--- src/rtl/alu_pkg.sv ---
// Opcode encodings and helpers shared by the ALU, the control unit and alu_op_sequencer.
package alu_pkg;

    localparam int unsigned OPC_W = 5;

    localparam logic [OPC_W-1:0] OP_NOP     = 5'd0;
    localparam logic [OPC_W-1:0] OP_ADD     = 5'd1;
    localparam logic [OPC_W-1:0] OP_SUB     = 5'd2;
    localparam logic [OPC_W-1:0] OP_MUL     = 5'd3;
    localparam logic [OPC_W-1:0] OP_DIV     = 5'd4;
    localparam logic [OPC_W-1:0] OP_AND     = 5'd5;
    localparam logic [OPC_W-1:0] OP_OR      = 5'd6;
    localparam logic [OPC_W-1:0] OP_XOR     = 5'd7;
    localparam logic [OPC_W-1:0] OP_SHL     = 5'd8;
    localparam logic [OPC_W-1:0] OP_SHR     = 5'd9;
    localparam logic [OPC_W-1:0] OP_SRA     = 5'd10;
    localparam logic [OPC_W-1:0] OP_ROL     = 5'd11;
    localparam logic [OPC_W-1:0] OP_ROR     = 5'd12;
    localparam logic [OPC_W-1:0] OP_NEG     = 5'd13;
    localparam logic [OPC_W-1:0] OP_NOR     = 5'd14;
    localparam logic [OPC_W-1:0] OP_LOG_NOT = 5'd15;

    function automatic logic is_muldiv(input logic [OPC_W-1:0] opcode);
        return (opcode == OP_MUL) || (opcode == OP_DIV);
    endfunction

endpackage

--- src/rtl/alu_lat_counter.sv ---
// Down-counter timing the ALU settle latency; zero flags that the result may be captured.
module alu_lat_counter #(
    parameter int unsigned SIMPLE_LAT = 1,
    parameter int unsigned MULDIV_LAT = 4,
    localparam int unsigned MAX_LAT   = (SIMPLE_LAT > MULDIV_LAT) ? SIMPLE_LAT : MULDIV_LAT,
    localparam int unsigned CNT_W     = $clog2(MAX_LAT + 1)
) (
    input  logic             clk,
    input  logic             clr,
    input  logic             load,
    input  logic [CNT_W-1:0] load_val,
    input  logic             en,
    output logic             zero
);

    logic [CNT_W-1:0] cnt_q, cnt_d;

    always_comb begin
        cnt_d = cnt_q;
        if (load) begin
            cnt_d = load_val;
        end else if (en && (cnt_q != '0)) begin
            cnt_d = cnt_q - 1'b1;
        end
    end

    always_ff @(posedge clk) begin
        if (clr) begin
            cnt_q <= '0;
        end else begin
            cnt_q <= cnt_d;
        end
    end

    assign zero = (cnt_q == '0);

endmodule

--- src/rtl/alu_op_sequencer.sv ---
// Drives one operation at a time into the combinational ALU and returns the settled result.
// Optional: define ALU_SEQ_DIV0_EN to short-circuit divide-by-zero with rsp_err=1.
module alu_op_sequencer
    import alu_pkg::*;
#(
    parameter int unsigned wordSize   = 32,
    parameter int unsigned SIMPLE_LAT = 1,
    parameter int unsigned MULDIV_LAT = 4
) (
    input  logic                  clk,
    input  logic                  clr,
    input  logic                  req_valid,
    output logic                  req_ready,
    input  logic [OPC_W-1:0]      req_opcode,
    input  logic [wordSize-1:0]   req_a,
    input  logic [wordSize-1:0]   req_b,
    output logic [wordSize-1:0]   alu_a,
    output logic [wordSize-1:0]   alu_b,
    output logic [OPC_W-1:0]      alu_opcode,
    input  logic [2*wordSize-1:0] alu_c,
    output logic                  rsp_valid,
    input  logic                  rsp_ready,
    output logic [wordSize-1:0]   rsp_lo,
    output logic [wordSize-1:0]   rsp_hi,
    output logic                  rsp_hi_we,
    output logic                  rsp_err,
    output logic                  busy
);

    localparam int unsigned MAX_LAT = (SIMPLE_LAT > MULDIV_LAT) ? SIMPLE_LAT : MULDIV_LAT;
    localparam int unsigned CNT_W   = $clog2(MAX_LAT + 1);

    localparam logic [CNT_W-1:0] SIMPLE_LOAD = CNT_W'(SIMPLE_LAT - 1);
    localparam logic [CNT_W-1:0] MULDIV_LOAD = CNT_W'(MULDIV_LAT - 1);

    typedef enum logic [1:0] {
        S_IDLE,
        S_WAIT,
        S_RESP
    } state_e;

    state_e               state_q, state_d;
    logic [wordSize-1:0]  alu_a_q, alu_a_d;
    logic [wordSize-1:0]  alu_b_q, alu_b_d;
    logic [OPC_W-1:0]     alu_op_q, alu_op_d;
    logic                 rsp_valid_q, rsp_valid_d;
    logic [wordSize-1:0]  rsp_lo_q, rsp_lo_d;
    logic [wordSize-1:0]  rsp_hi_q, rsp_hi_d;
    logic                 rsp_hi_we_q, rsp_hi_we_d;
`ifdef ALU_SEQ_DIV0_EN
    logic                 rsp_err_q, rsp_err_d;
    logic                 div0_q, div0_d;
    logic                 req_div0;
`endif

    logic                 accept;
    logic                 cnt_load;
    logic [CNT_W-1:0]     cnt_load_val;
    logic                 cnt_en;
    logic                 cnt_zero;

    assign accept = req_valid && (state_q == S_IDLE);

`ifdef ALU_SEQ_DIV0_EN
    assign req_div0 = (req_opcode == OP_DIV) && (req_b == '0);
`endif

    always_comb begin
        cnt_load_val = is_muldiv(req_opcode) ? MULDIV_LOAD : SIMPLE_LOAD;
`ifdef ALU_SEQ_DIV0_EN
        // Divide-by-zero completes on the first WAIT cycle.
        if (req_div0) begin
            cnt_load_val = '0;
        end
`endif
    end

    assign cnt_load = accept;
    assign cnt_en   = (state_q == S_WAIT);

    alu_lat_counter #(
        .SIMPLE_LAT (SIMPLE_LAT),
        .MULDIV_LAT (MULDIV_LAT)
    ) u_lat_counter (
        .clk      (clk),
        .clr      (clr),
        .load     (cnt_load),
        .load_val (cnt_load_val),
        .en       (cnt_en),
        .zero     (cnt_zero)
    );

    always_comb begin
        state_d     = state_q;
        alu_a_d     = alu_a_q;
        alu_b_d     = alu_b_q;
        alu_op_d    = alu_op_q;
        rsp_valid_d = rsp_valid_q;
        rsp_lo_d    = rsp_lo_q;
        rsp_hi_d    = rsp_hi_q;
        rsp_hi_we_d = rsp_hi_we_q;
`ifdef ALU_SEQ_DIV0_EN
        rsp_err_d   = rsp_err_q;
        div0_d      = div0_q;
`endif
        unique case (state_q)
            S_IDLE: begin
                if (accept) begin
                    alu_a_d  = req_a;
                    alu_b_d  = req_b;
                    alu_op_d = req_opcode;
`ifdef ALU_SEQ_DIV0_EN
                    div0_d   = req_div0;
`endif
                    state_d  = S_WAIT;
                end
            end
            S_WAIT: begin
                if (cnt_zero) begin
                    rsp_lo_d    = alu_c[wordSize-1:0];
                    rsp_hi_d    = alu_c[2*wordSize-1:wordSize];
                    rsp_hi_we_d = is_muldiv(alu_op_q);
`ifdef ALU_SEQ_DIV0_EN
                    rsp_err_d   = div0_q;
                    if (div0_q) begin
                        rsp_lo_d    = '0;
                        rsp_hi_d    = '0;
                        rsp_hi_we_d = 1'b0;
                    end
`endif
                    rsp_valid_d = 1'b1;
                    state_d     = S_RESP;
                end
            end
            S_RESP: begin
                if (rsp_ready) begin
                    rsp_valid_d = 1'b0;
                    state_d     = S_IDLE;
                end
            end
            default: begin
                state_d = S_IDLE;
            end
        endcase
    end

    always_ff @(posedge clk) begin
        if (clr) begin
            state_q     <= S_IDLE;
            alu_a_q     <= '0;
            alu_b_q     <= '0;
            alu_op_q    <= OP_NOP;
            rsp_valid_q <= 1'b0;
            rsp_lo_q    <= '0;
            rsp_hi_q    <= '0;
            rsp_hi_we_q <= 1'b0;
`ifdef ALU_SEQ_DIV0_EN
            rsp_err_q   <= 1'b0;
            div0_q      <= 1'b0;
`endif
        end else begin
            state_q     <= state_d;
            alu_a_q     <= alu_a_d;
            alu_b_q     <= alu_b_d;
            alu_op_q    <= alu_op_d;
            rsp_valid_q <= rsp_valid_d;
            rsp_lo_q    <= rsp_lo_d;
            rsp_hi_q    <= rsp_hi_d;
            rsp_hi_we_q <= rsp_hi_we_d;
`ifdef ALU_SEQ_DIV0_EN
            rsp_err_q   <= rsp_err_d;
            div0_q      <= div0_d;
`endif
        end
    end

    assign req_ready  = (state_q == S_IDLE);
    assign busy       = (state_q != S_IDLE);
    assign alu_a      = alu_a_q;
    assign alu_b      = alu_b_q;
    assign alu_opcode = alu_op_q;
    assign rsp_valid  = rsp_valid_q;
    assign rsp_lo     = rsp_lo_q;
    assign rsp_hi     = rsp_hi_q;
    assign rsp_hi_we  = rsp_hi_we_q;
`ifdef ALU_SEQ_DIV0_EN
    assign rsp_err    = rsp_err_q;
`else
    assign rsp_err    = 1'b0;
`endif

endmodule

--- config.mk ---
export PLATFORM = ihp-sg13g2
export DESIGN_NAME = alu_op_sequencer
export DESIGN_NICKNAME = d
export VERILOG_FILES = /design/src/rtl/alu_pkg.sv /design/src/rtl/alu_lat_counter.sv /design/src/rtl/alu_op_sequencer.sv
export SDC_FILE = /design/constraint.sdc
export NUM_CORES = 1
export LEC_CHECK = 0
export BUFFER_PORTS_ARGS = -buffer_cell sg13g2_buf_1
export CORE_MARGIN = 18
export CORE_UTILIZATION = 45
export CTS_BUF_LIST = sg13g2_buf_16
export CTS_CLUSTER_DIAMETER = 60
export DETAILED_ROUTE_END_ITERATION = 16
export PLACE_DENSITY = 0.75
export RECOVER_POWER = 50
export SKIP_CTS_REPAIR_TIMING = 1
export SLEW_MARGIN = 20
export SYNTH_ARGS = -nofsm -noshare
export SYNTH_HDL_FRONTEND = slang
export SYNTH_HIERARCHICAL = 1
export SYNTH_SLANG_ARGS = --single-unit
--- constraint.sdc ---
create_clock -name clk -period 1.45 [get_ports clk]
set_input_delay 0.145 -clock clk [delete_from_list [all_inputs] [get_ports clk]]
set_output_delay 0.145 -clock clk [all_outputs]
set_load 0.01 [all_outputs]
==> impl_metrics.tcl, run 1 <==
set metrics [dict create \
    outcome "finished, violations left" \
    violations "fanout limit" \
    peakVddDrop_v 0.0113 \
    routabilityCongestion 0.592 \
    grt_usage 0.105 \
    yosys.area.top_type "dfrbpq_1" \
    grt_pass1_vias 6512 \
    die_w_microns 196 \
    dieArea_sq_mm 0.0385 \
    drv_slew 0 \
    dp_hpwl_microns 24000 \
    worstPathRequired_ns 1.31 \
    ys.flop_type "dfrbpq_1" \
    io_pins 275 \
    area_delta_synth_final_pct 46.5 \
    path_common_cell "buf_1" \
    critPathMaxFanout 8 \
    cap_violations 0 \
    ys_types 27 \
    drc 0 \
    synth_area_sq_mm 0.0115 \
    drtPass1Iterations 5 \
    post-route-period-util 0.903 \
    taps 0 \
    synth_comb_area_leader "compound AO/OA/AOI/OAI gates" \
    ys_top_cells_by_count "140 x dfrbpq_1, 139 x a21oi_1, 133 x nand3_1" \
    die_y_microns 196 \
    drv_fanout 1 \
    startpoint_type "register" \
    cts_tree "done" \
    numCtsBuffers 49 \
    htree_levels 5 \
    critPathKind "reg2out" \
    syn_avg_cell_area_sq_um 17.7 \
    period_needed_ns 1.31 \
    critPathMaxStageDelay_ns 0.21 \
    ys_ff_latch 140 \
    min_path_type "in2reg" \
    crit_chain "or2_1 -> inv_4 -> buf_1 -> buf_2 -> buf_1" \
    placedCellCount 1104 \
    antennaDiodeCount 0 \
    yosys.area_share.xor_xnor 0 \
    viasPerCell 5.43 \
    wire_per_inst_microns 26.1 \
    timing.fmax_ghz 0.764 \
    yosysSeqAreaShare 0.594 \
    synth_compound_area_frac 0.171 \
    rsz0062_at_grt "false" \
    finalWorstSetupSlack_ns 0.141 \
    drtIter0Drc 343 \
    netlist.area_leader.share 0.594 \
    relSlewSlack 0.901 \
    synthTopCellsByArea "dfrbpq_1 59%, a21oi_1 11%, nand3_1 10%" \
    grt_max_degree 17 \
    coreArea_sq_mm 0.0254 \
    wirelength_microns 30400 \
    initial_core_util 0.455 \
    pre_cts_slack_ns 0.192 \
    clockBufferDepth 3 \
    p_per_area_mw_per_mm2 787 \
    synthSimpleGateAreaFrac 0.163 \
    antenna_found_initial 0 \
    synthMuxAreaShare 0 \
    overflow 0 \
    hold_viol 0 \
    fin_skew_ns 0.00689 \
    vias 6321 \
    grt_pass1_wl_microns 46400 \
    drtAntennaViolNets 0 \
    cts-root-buf "buf_16" \
    crit_arrival_ns 1.16 \
    setup_viol 0 \
    io_buffers 273 \
    cts.sinks 140 \
    fin_cells 1165 \
    num_rows 42 \
    yosysMostFrequentCell "dfrbpq_1" \
    worst_pin_slew_ns 0.248 \
    clkTransAtPathRegs_ns 0.02 \
    yosys_warnings 4 \
    finalSetupTns_ns 0 \
    worstSkewPairLatency_ns 0.29 \
    drive_gt1_frac 0.0575 \
    critPathSlowestCell "dfrbpq_1" \
    netlist_instances 653 \
    leakage_nw 648 \
    cp-end-kind "output port" \
    nets 1292 \
]
## cell type report
class | instances | area, sq um
timing repair buffer | 382 | 2830
multi-input combinational | 433 | 3860
inverter | 7 | 45.4
fill | 1226 | 8470
clock inverter | 12 | 65.3
sequential | 140 | 6860
tie | 142 | 1030
clock buffer | 49 | 2220
## placed cells by master, fill, tap and decap left out, types with 4 or more instances in the layout
master | synthesis | final
nand2_1 | 65 | 65
inv_1 | 5 | 17
buf_1 | 33 | 370
o21ai_1 | 72 | 72
nor2_1 | 4 | 4
nand3_1 | 133 | 133
tiehi | 2 | 140
buf_16 | 0 | 49
a21oi_1 | 139 | 139
dfrbpq_1 | 140 | 140
buf_2 | 20 | 8
## logic make-up (layout without fill, tap and decap cells)
logic type	Yosys count	after routing
other cells	3	142
flops	140	140
buf+inv	77	450
compound gates	216	216
simple gates	217	217
## report_power, final
| group | switching, mW | total (mW) | internal (mW) |
|---|---|---|---|
| Combinational | 0.684 | 1.04 | 0.361 |
| Clock | 1.68 | 6.59 | 4.91 |
| Sequential | 0.0949 | 5.67 | 5.58 |
| Total | 2.46 | 13.3 | 10.8 |
## through the flow
stage | utilization | hold slack, ns | cell area (sq um) | total power [mW]
2_1_floorplan | - | 0.198 | 12600 | 6.35
3_3_place_gp | 0.575 | 0.284 | 14600 | 6.71
3_5_place_dp | 0.576 | 0.288 | 14600 | 6.73
4_1_cts | 0.666 | 0.00218 | 16900 | 13.3
5_1_grt | 0.666 | 0.00404 | 16900 | 13.7
6_report | 0.666 | 0.0328 | 16900 | 13.3
## critical path, delay by kind of cell (launching register included)
kind / cells / cell delay (ns)
buffers and inverters: 4 / 0.49
and+or+nand+nor: 1 / 0.19
DFF: 1 / 0.21
## sequential cells by signal (all words and copies together), names as in the netlist
register / cells
state_q: 2
rsp_lo: 32
rsp_hi_we: 1
alu_b: 32
alu_opcode: 5
rsp_valid: 1
alu_a: 32
u_lat_counter/cnt_q: 3
rsp_hi: 32
## layer usage
layer   global-route usage  wire length, microns  share of wire
Metal3               0.155                 12900           0.42
Metal2               0.276                 16300           0.54
Metal5                   0                     0              0
Metal4             0.00370                  1200          0.040
## path summary, 6_finish.rpt
check	start	to	slack, ns	depth (start not counted)
setup / recovery	state_q[0]	req_ready	0.14	5
setup reg to reg	u_lat_counter/cnt_q[1]	rsp_hi[13]	0.15	6
hold reg to reg	rsp_hi[14]	rsp_hi[14]	0.29	2
hold / removal	alu_c[38]	rsp_hi[6]	0.03	3
(Power assumes the default switching activity.)
==> run 2, diff against run 1 <==
--- a/config.mk
+++ b/config.mk
@@ -6,7 +6,7 @@
 export NUM_CORES = 1
 export LEC_CHECK = 0
 export BUFFER_PORTS_ARGS = -buffer_cell sg13g2_buf_1
-export CORE_MARGIN = 18
+export CORE_MARGIN = 20
 export CORE_UTILIZATION = 45
 export CTS_BUF_LIST = sg13g2_buf_16
 export CTS_CLUSTER_DIAMETER = 60
@@ -14,7 +14,6 @@
 export PLACE_DENSITY = 0.75
 export RECOVER_POWER = 50
 export SKIP_CTS_REPAIR_TIMING = 1
-export SLEW_MARGIN = 20
 export SYNTH_ARGS = -nofsm -noshare
 export SYNTH_HDL_FRONTEND = slang
 export SYNTH_HIERARCHICAL = 1
==> run 2 against run 1 <==
Against the previous run: the flow still finishes with violations (fanout limit); highest routed layer unchanged; via count increased by 11%; combinational power increased by 15%; critical path type unchanged; setup slack got worse by 0.011 ns; total power increased by 1.4%; largest power group unchanged; critical endpoint is now busy; critical path depth unchanged; clock skew increased by 0.0047 ns; clock power about the same; global-route usage decreased by 0.24 points; maximum frequency decreased by 0.82%; core utilization increased by 6.2 points.
==> impl_metrics.tcl, run 2 (synthesis gave the netlist of run 1 again) <==
set metrics [dict create \
    outcome "finished, violations left" \
    violations "fanout limit" \
    post-route-period-util 0.910 \
    p_per_area_mw_per_mm2 748 \
    startpoint_type "register" \
    drtPass1Iterations 5 \
    critPathKind "reg2out" \
    taps 0 \
    io_pins 275 \
    fin_cells 1237 \
    clockBufferDepth 3 \
    layout.cells.most_common_list "377 x buf_1, 140 x dfrbpq_1, 140 x tiehi, 139 x a21oi_1, 133 x nand3_1" \
    num_rows 41 \
    drv_fanout 1 \
    routabilityCongestion 0.598 \
    rsz0062_at_grt "true" \
    area_delta_synth_final_pct 56.3 \
    htree_levels 5 \
    pre_cts_slack_ns 0.266 \
    grt_usage 0.103 \
    leakage_nw 572 \
    peakVddDrop_v 0.00968 \
    drtIter0Drc 413 \
    relSlewSlack 0.911 \
    wire_per_inst_microns 28.4 \
    io_buffers 273 \
    grt_pass1_wl_microns 46300 \
    overflow 0 \
    numCtsBuffers 49 \
    fin_skew_ns 0.0115 \
    cts.sinks 140 \
    cp-end-kind "output port" \
    dieArea_sq_mm 0.0401 \
    initial_core_util 0.466 \
    vias 7021 \
    placedCellCount 1109 \
    worstSkewPairLatency_ns 0.29 \
    crit_arrival_ns 1.18 \
    die_w_microns 200 \
    coreArea_sq_mm 0.0248 \
    viasPerCell 5.68 \
    clkTransAtPathRegs_ns 0.02 \
    final_common_cell "buf_1" \
    min_path_type "in2reg" \
    worstPathRequired_ns 1.31 \
    fillers 1052 \
    drtAntennaViolNets 0 \
    grt_max_degree 17 \
    period_needed_ns 1.32 \
    worst_pin_slew_ns 0.223 \
    antennaDiodeCount 0 \
    cts-root-buf "buf_16" \
    timing.fmax_ghz 0.758 \
    dp_hpwl_microns 25000 \
    wirelength_microns 35200 \
    critPathMaxFanout 8 \
    hold_viol 0 \
    nets 1364 \
    finalSetupTns_ns 0 \
    antenna_found_initial 0 \
    cts_tree "done" \
    finalWorstSetupSlack_ns 0.130 \
    die_y_microns 200 \
    drv_slew 0 \
    setup_viol 0 \
    drc 0 \
    cap_violations 0 \
    drive_gt1_frac 0.0534 \
    grt_pass1_vias 6444 \
]
[run 2: changes by cell type in the layout (fill, tap and decap cells not counted)]
cell,change
buf_8,+1
buf_4,-1
or2_1,-1
buf_1,+7
or2_2,+1
dlygate4sd3_1,+67
buf_2,-2
[run 2: final timing paths]
check / cells past startpoint / endpoint / slack, ns / start
max: 5 / busy / 0.13 / state_q[0]
max reg2reg: 6 / rsp_hi[9] / 0.17 / u_lat_counter/cnt_q[1]
min: 3 / alu_b[18] / 0.03 / req_b[18]
min reg2reg: 2 / rsp_lo[3] / 0.29 / rsp_lo[3]
[run 2: cell type report]
type | instances | area (sq um) | area share
sequential | 140 | 6860 | 0.380
timing repair buffer | 454 | 3960 | 0.220
multi-input combinational | 433 | 3860 | 0.214
clock buffer | 49 | 2220 | 0.123
tie | 142 | 1030 | 0.0571
clock inverter | 12 | 65.3 | 0.00362
inverter | 7 | 45.4 | 0.00251
[run 2: worst max-delay path, cell delays in order (launching register included)]
cell	delay [ns]
dfrbpq_1	0.22
or2_2	0.15
buf_2	0.14
buf_2	0.13
buf_2	0.14
buf_1	0.11
[run 2: per-layer routing]
layer	wire length [microns]	GRT usage
Metal2	19300	0.277
Metal3	13900	0.148
Metal4	1930	0.00201
Metal5	0	0
[run 2: power by group]
group	switching (mW)	internal, mW
registers	0.0957	5.58
logic	0.732	0.463
clock network	1.71	4.91
[run 2: through the flow]
step | utilization | hold slack, ns | cell area [sq um] | total power, mW
detailed placement | 0.592 | 0.289 | 14700 | 6.74
finish | 0.728 | 0.0324 | 18000 | 13.5
floorplan | - | 0.198 | 12600 | 6.35
CTS | 0.684 | 0.000196 | 16900 | 13.3
global route | 0.728 | 0.00527 | 18000 | 13.9
global placement | 0.592 | 0.283 | 14700 | 6.71
==> run 3, diff against run 2 <==
--- a/config.mk
+++ b/config.mk
@@ -11,10 +11,9 @@
 export CTS_BUF_LIST = sg13g2_buf_16
 export CTS_CLUSTER_DIAMETER = 60
 export DETAILED_ROUTE_END_ITERATION = 16
-export PLACE_DENSITY = 0.75
+export GPL_TIMING_DRIVEN = 0
+export PLACE_DENSITY = 0.76
 export RECOVER_POWER = 50
-export SKIP_CTS_REPAIR_TIMING = 1
 export SYNTH_ARGS = -nofsm -noshare
 export SYNTH_HDL_FRONTEND = slang
-export SYNTH_HIERARCHICAL = 1
 export SYNTH_SLANG_ARGS = --single-unit
==> run 3 against run 2 <==
Against the previous run: the flow still finishes with violations (fanout limit); non-clock buffer count down 88; combinational power increased by 8%; clock skew shrank 0.0071 ns; maximum frequency fell by 0.52%; largest cell class unchanged; global-route usage is essentially flat; synthesized cell count decreased by 2.6%.
==> impl_metrics.tcl, run 3 <==
set metrics [dict create \
    outcome "finished, violations left" \
    violations "fanout limit" \
    critPathKind "reg2reg" \
    drc 0 \
    overflow 0 \
    grt_max_degree 17 \
    dp_hpwl_microns 23600 \
    critPathMaxFanout 8 \
    grt_pass1_vias 5891 \
    wirelength_microns 29600 \
    io_pins 275 \
    worst_pin_slew_ns 0.263 \
    routabilityCongestion 0.605 \
    layout.cells.most_common_list "328 x buf_1, 268 x nand2_1, 140 x dfrbpq_1, 140 x tiehi, 138 x a21oi_1" \
    wire_per_inst_microns 25.8 \
    initial_core_util 0.465 \
    netlist_instances 636 \
    rsz0062_at_grt "false" \
    yosysMostFrequentCell "nand2_1" \
    taps 0 \
    drv_fanout 1 \
    relSlewSlack 0.895 \
    pre_cts_slack_ns -0.0350 \
    drtPass1Iterations 4 \
    setup_viol 0 \
    area_delta_synth_final_pct 51.4 \
    yosys.area.top_type "dfrbpq_1" \
    hold_start "alu_c[47]" \
    die_w_microns 196 \
    finish.utilization 0.704 \
    fillers 1110 \
    worst_hold_path.endpoint "rsp_hi[15]" \
    die_y_microns 196 \
    min_path_type "in2reg" \
    ff2ff_setup_slack_ns 0.12 \
    dr_wl_metal4_microns 1060 \
    coreArea_sq_mm 0.0234 \
    post-route-period-util 0.915 \
    fin_skew_ns 0.00442 \
    wl_metal3_microns 12100 \
    timing.fmax_ghz 0.754 \
    drt-metal2-wl_microns 16500 \
    htree_levels 5 \
    num_rows 40 \
    crit_arrival_ns 1.48 \
    viasPerCell 5.04 \
    antennaDiodeCount 0 \
    startpoint_type "register" \
    cts.sinks 140 \
    cts-root-buf "buf_16" \
    hold_viol 0 \
    yosys_warnings 1 \
    clockBufferDepth 3 \
    r2r_cells 8 \
    dieArea_sq_mm 0.0383 \
    reg2reg_to "rsp_lo[20]" \
    peakVddDrop_v 0.0120 \
    ys_ff_latch 140 \
    cap_violations 0 \
    finalWorstSetupSlack_ns 0.123 \
    grt_pass1_wl_microns 43900 \
    syn_avg_cell_area_sq_um 17.1 \
    cts_tree "done" \
    ys.flop_type "dfrbpq_1" \
    ys_types 26 \
    period_needed_ns 1.33 \
    synthTopCellsByArea "dfrbpq_1 63%, nand2_1 18%, a21oi_1 11%" \
    nets 1278 \
    antenna_found_initial 0 \
    worstReg2RegStart "u_lat_counter.cnt_q[1]" \
    io_buffers 272 \
    worstPathRequired_ns 1.60 \
    clkTransAtPathRegs_ns 0.02 \
    final_common_cell "buf_1" \
    netlist.area_leader.share 0.629 \
    finalSetupTns_ns 0 \
    drtAntennaViolNets 0 \
    grt_usage 0.103 \
    ys_top_cells_by_count "268 x nand2_1, 140 x dfrbpq_1, 138 x a21oi_1" \
    worstSkewPairLatency_ns 0.28 \
    placedCellCount 1090 \
    yosysSeqAreaShare 0.629 \
    drive_gt1_frac 0.0782 \
    synth_area_sq_mm 0.0109 \
    numCtsBuffers 49 \
    vias 5800 \
    cp-end-kind "register" \
    holdPathStages 3 \
    leakage_nw 544 \
    fin_cells 1151 \
    drtIter0Drc 239 \
    cts_setup_buffers 0 \
    p_per_area_mw_per_mm2 833 \
    drv_slew 0 \
]
==> run 3: where the power goes <==
part / internal, mW / switching, mW
combinational: 0.502 / 0.802
clock: 4.91 / 1.70
sequential: 5.73 / 0.115
total: 11.1 / 2.61
==> run 3: logic make-up after synthesis <==
family,count (synthesis),synth area share
simple gates,288,0.197
compound gates,147,0.124
flops,140,0.629
buf+inv,58,0.0476
other cells,2,0.00133
xor+xnor,1,0.00133
==> run 3: timing repair <==
action,CTS,global route
resized for setup,2,8
hold buffers,0,0
setup endpoints to repair,24,50
cloned,0,0
==> run 3: worst max path at each step <==
| stage | from | endpoint | slack [ns] | cells after the start |
|---|---|---|---|---|
| after global routing | u_lat_counter.cnt_q[1] | rsp_lo[7] | 0.01 | 9 |
| after global placement | state_q[1] | u_lat_counter.cnt_q[0] | 0.31 | 8 |
| final | u_lat_counter.cnt_q[1] | rsp_lo[20] | 0.12 | 8 |
| after floorplan | state_q[1] | u_lat_counter.cnt_q[0] | 0.42 | 8 |
| after CTS | u_lat_counter.cnt_q[1] | rsp_lo[7] | 0.02 | 8 |
| after detailed placement | u_lat_counter.cnt_q[1] | rsp_lo[7] | -0.04 | 9 |
==> run 3: per-stage QoR <==
stage	power (mW)	hold WS (ns)	instance area, sq um
2_1_floorplan	6.57	0.251	11900
3_3_place_gp	7.06	0.283	13900
3_5_place_dp	7.17	0.285	14200
4_1_cts	13.8	0.00161	16500
5_1_grt	14.2	0.00879	16500
6_report	13.8	0.0272	16500
==> run 3: final cells by class <==
class	count	area [sq um]	area share
repair buffers	315	2310	0.140
tie cells	141	1020	0.0620
clock buffers	49	2220	0.135
multi-input cells	436	3510	0.213
inverters	7	43.5	0.00264
clock inverters	12	65.3	0.00396
plain buffers	51	475	0.0288
flip-flops and latches	140	6860	0.415
==> run 3: routing by layer <==
metal / global-route usage / vias up / share of wire
Metal1: - / 3057 / -
Metal2: 0.276 / 2641 / 0.56
Metal3: 0.149 / 102 / 0.41
Metal4: 0.00231 / 0 / 0.036
Metal5: 0 / - / 0
==> run 3: critical path, cell delays in order, from the launching register on <==
cell	delay, ns
dfrbpq_1	0.19
nand2b_2	0.14
nor4_1	0.12
buf_2	0.14
buf_2	0.14
buf_2	0.11
buf_1	0.18
nand2_1	0.09
a21oi_1	0.08
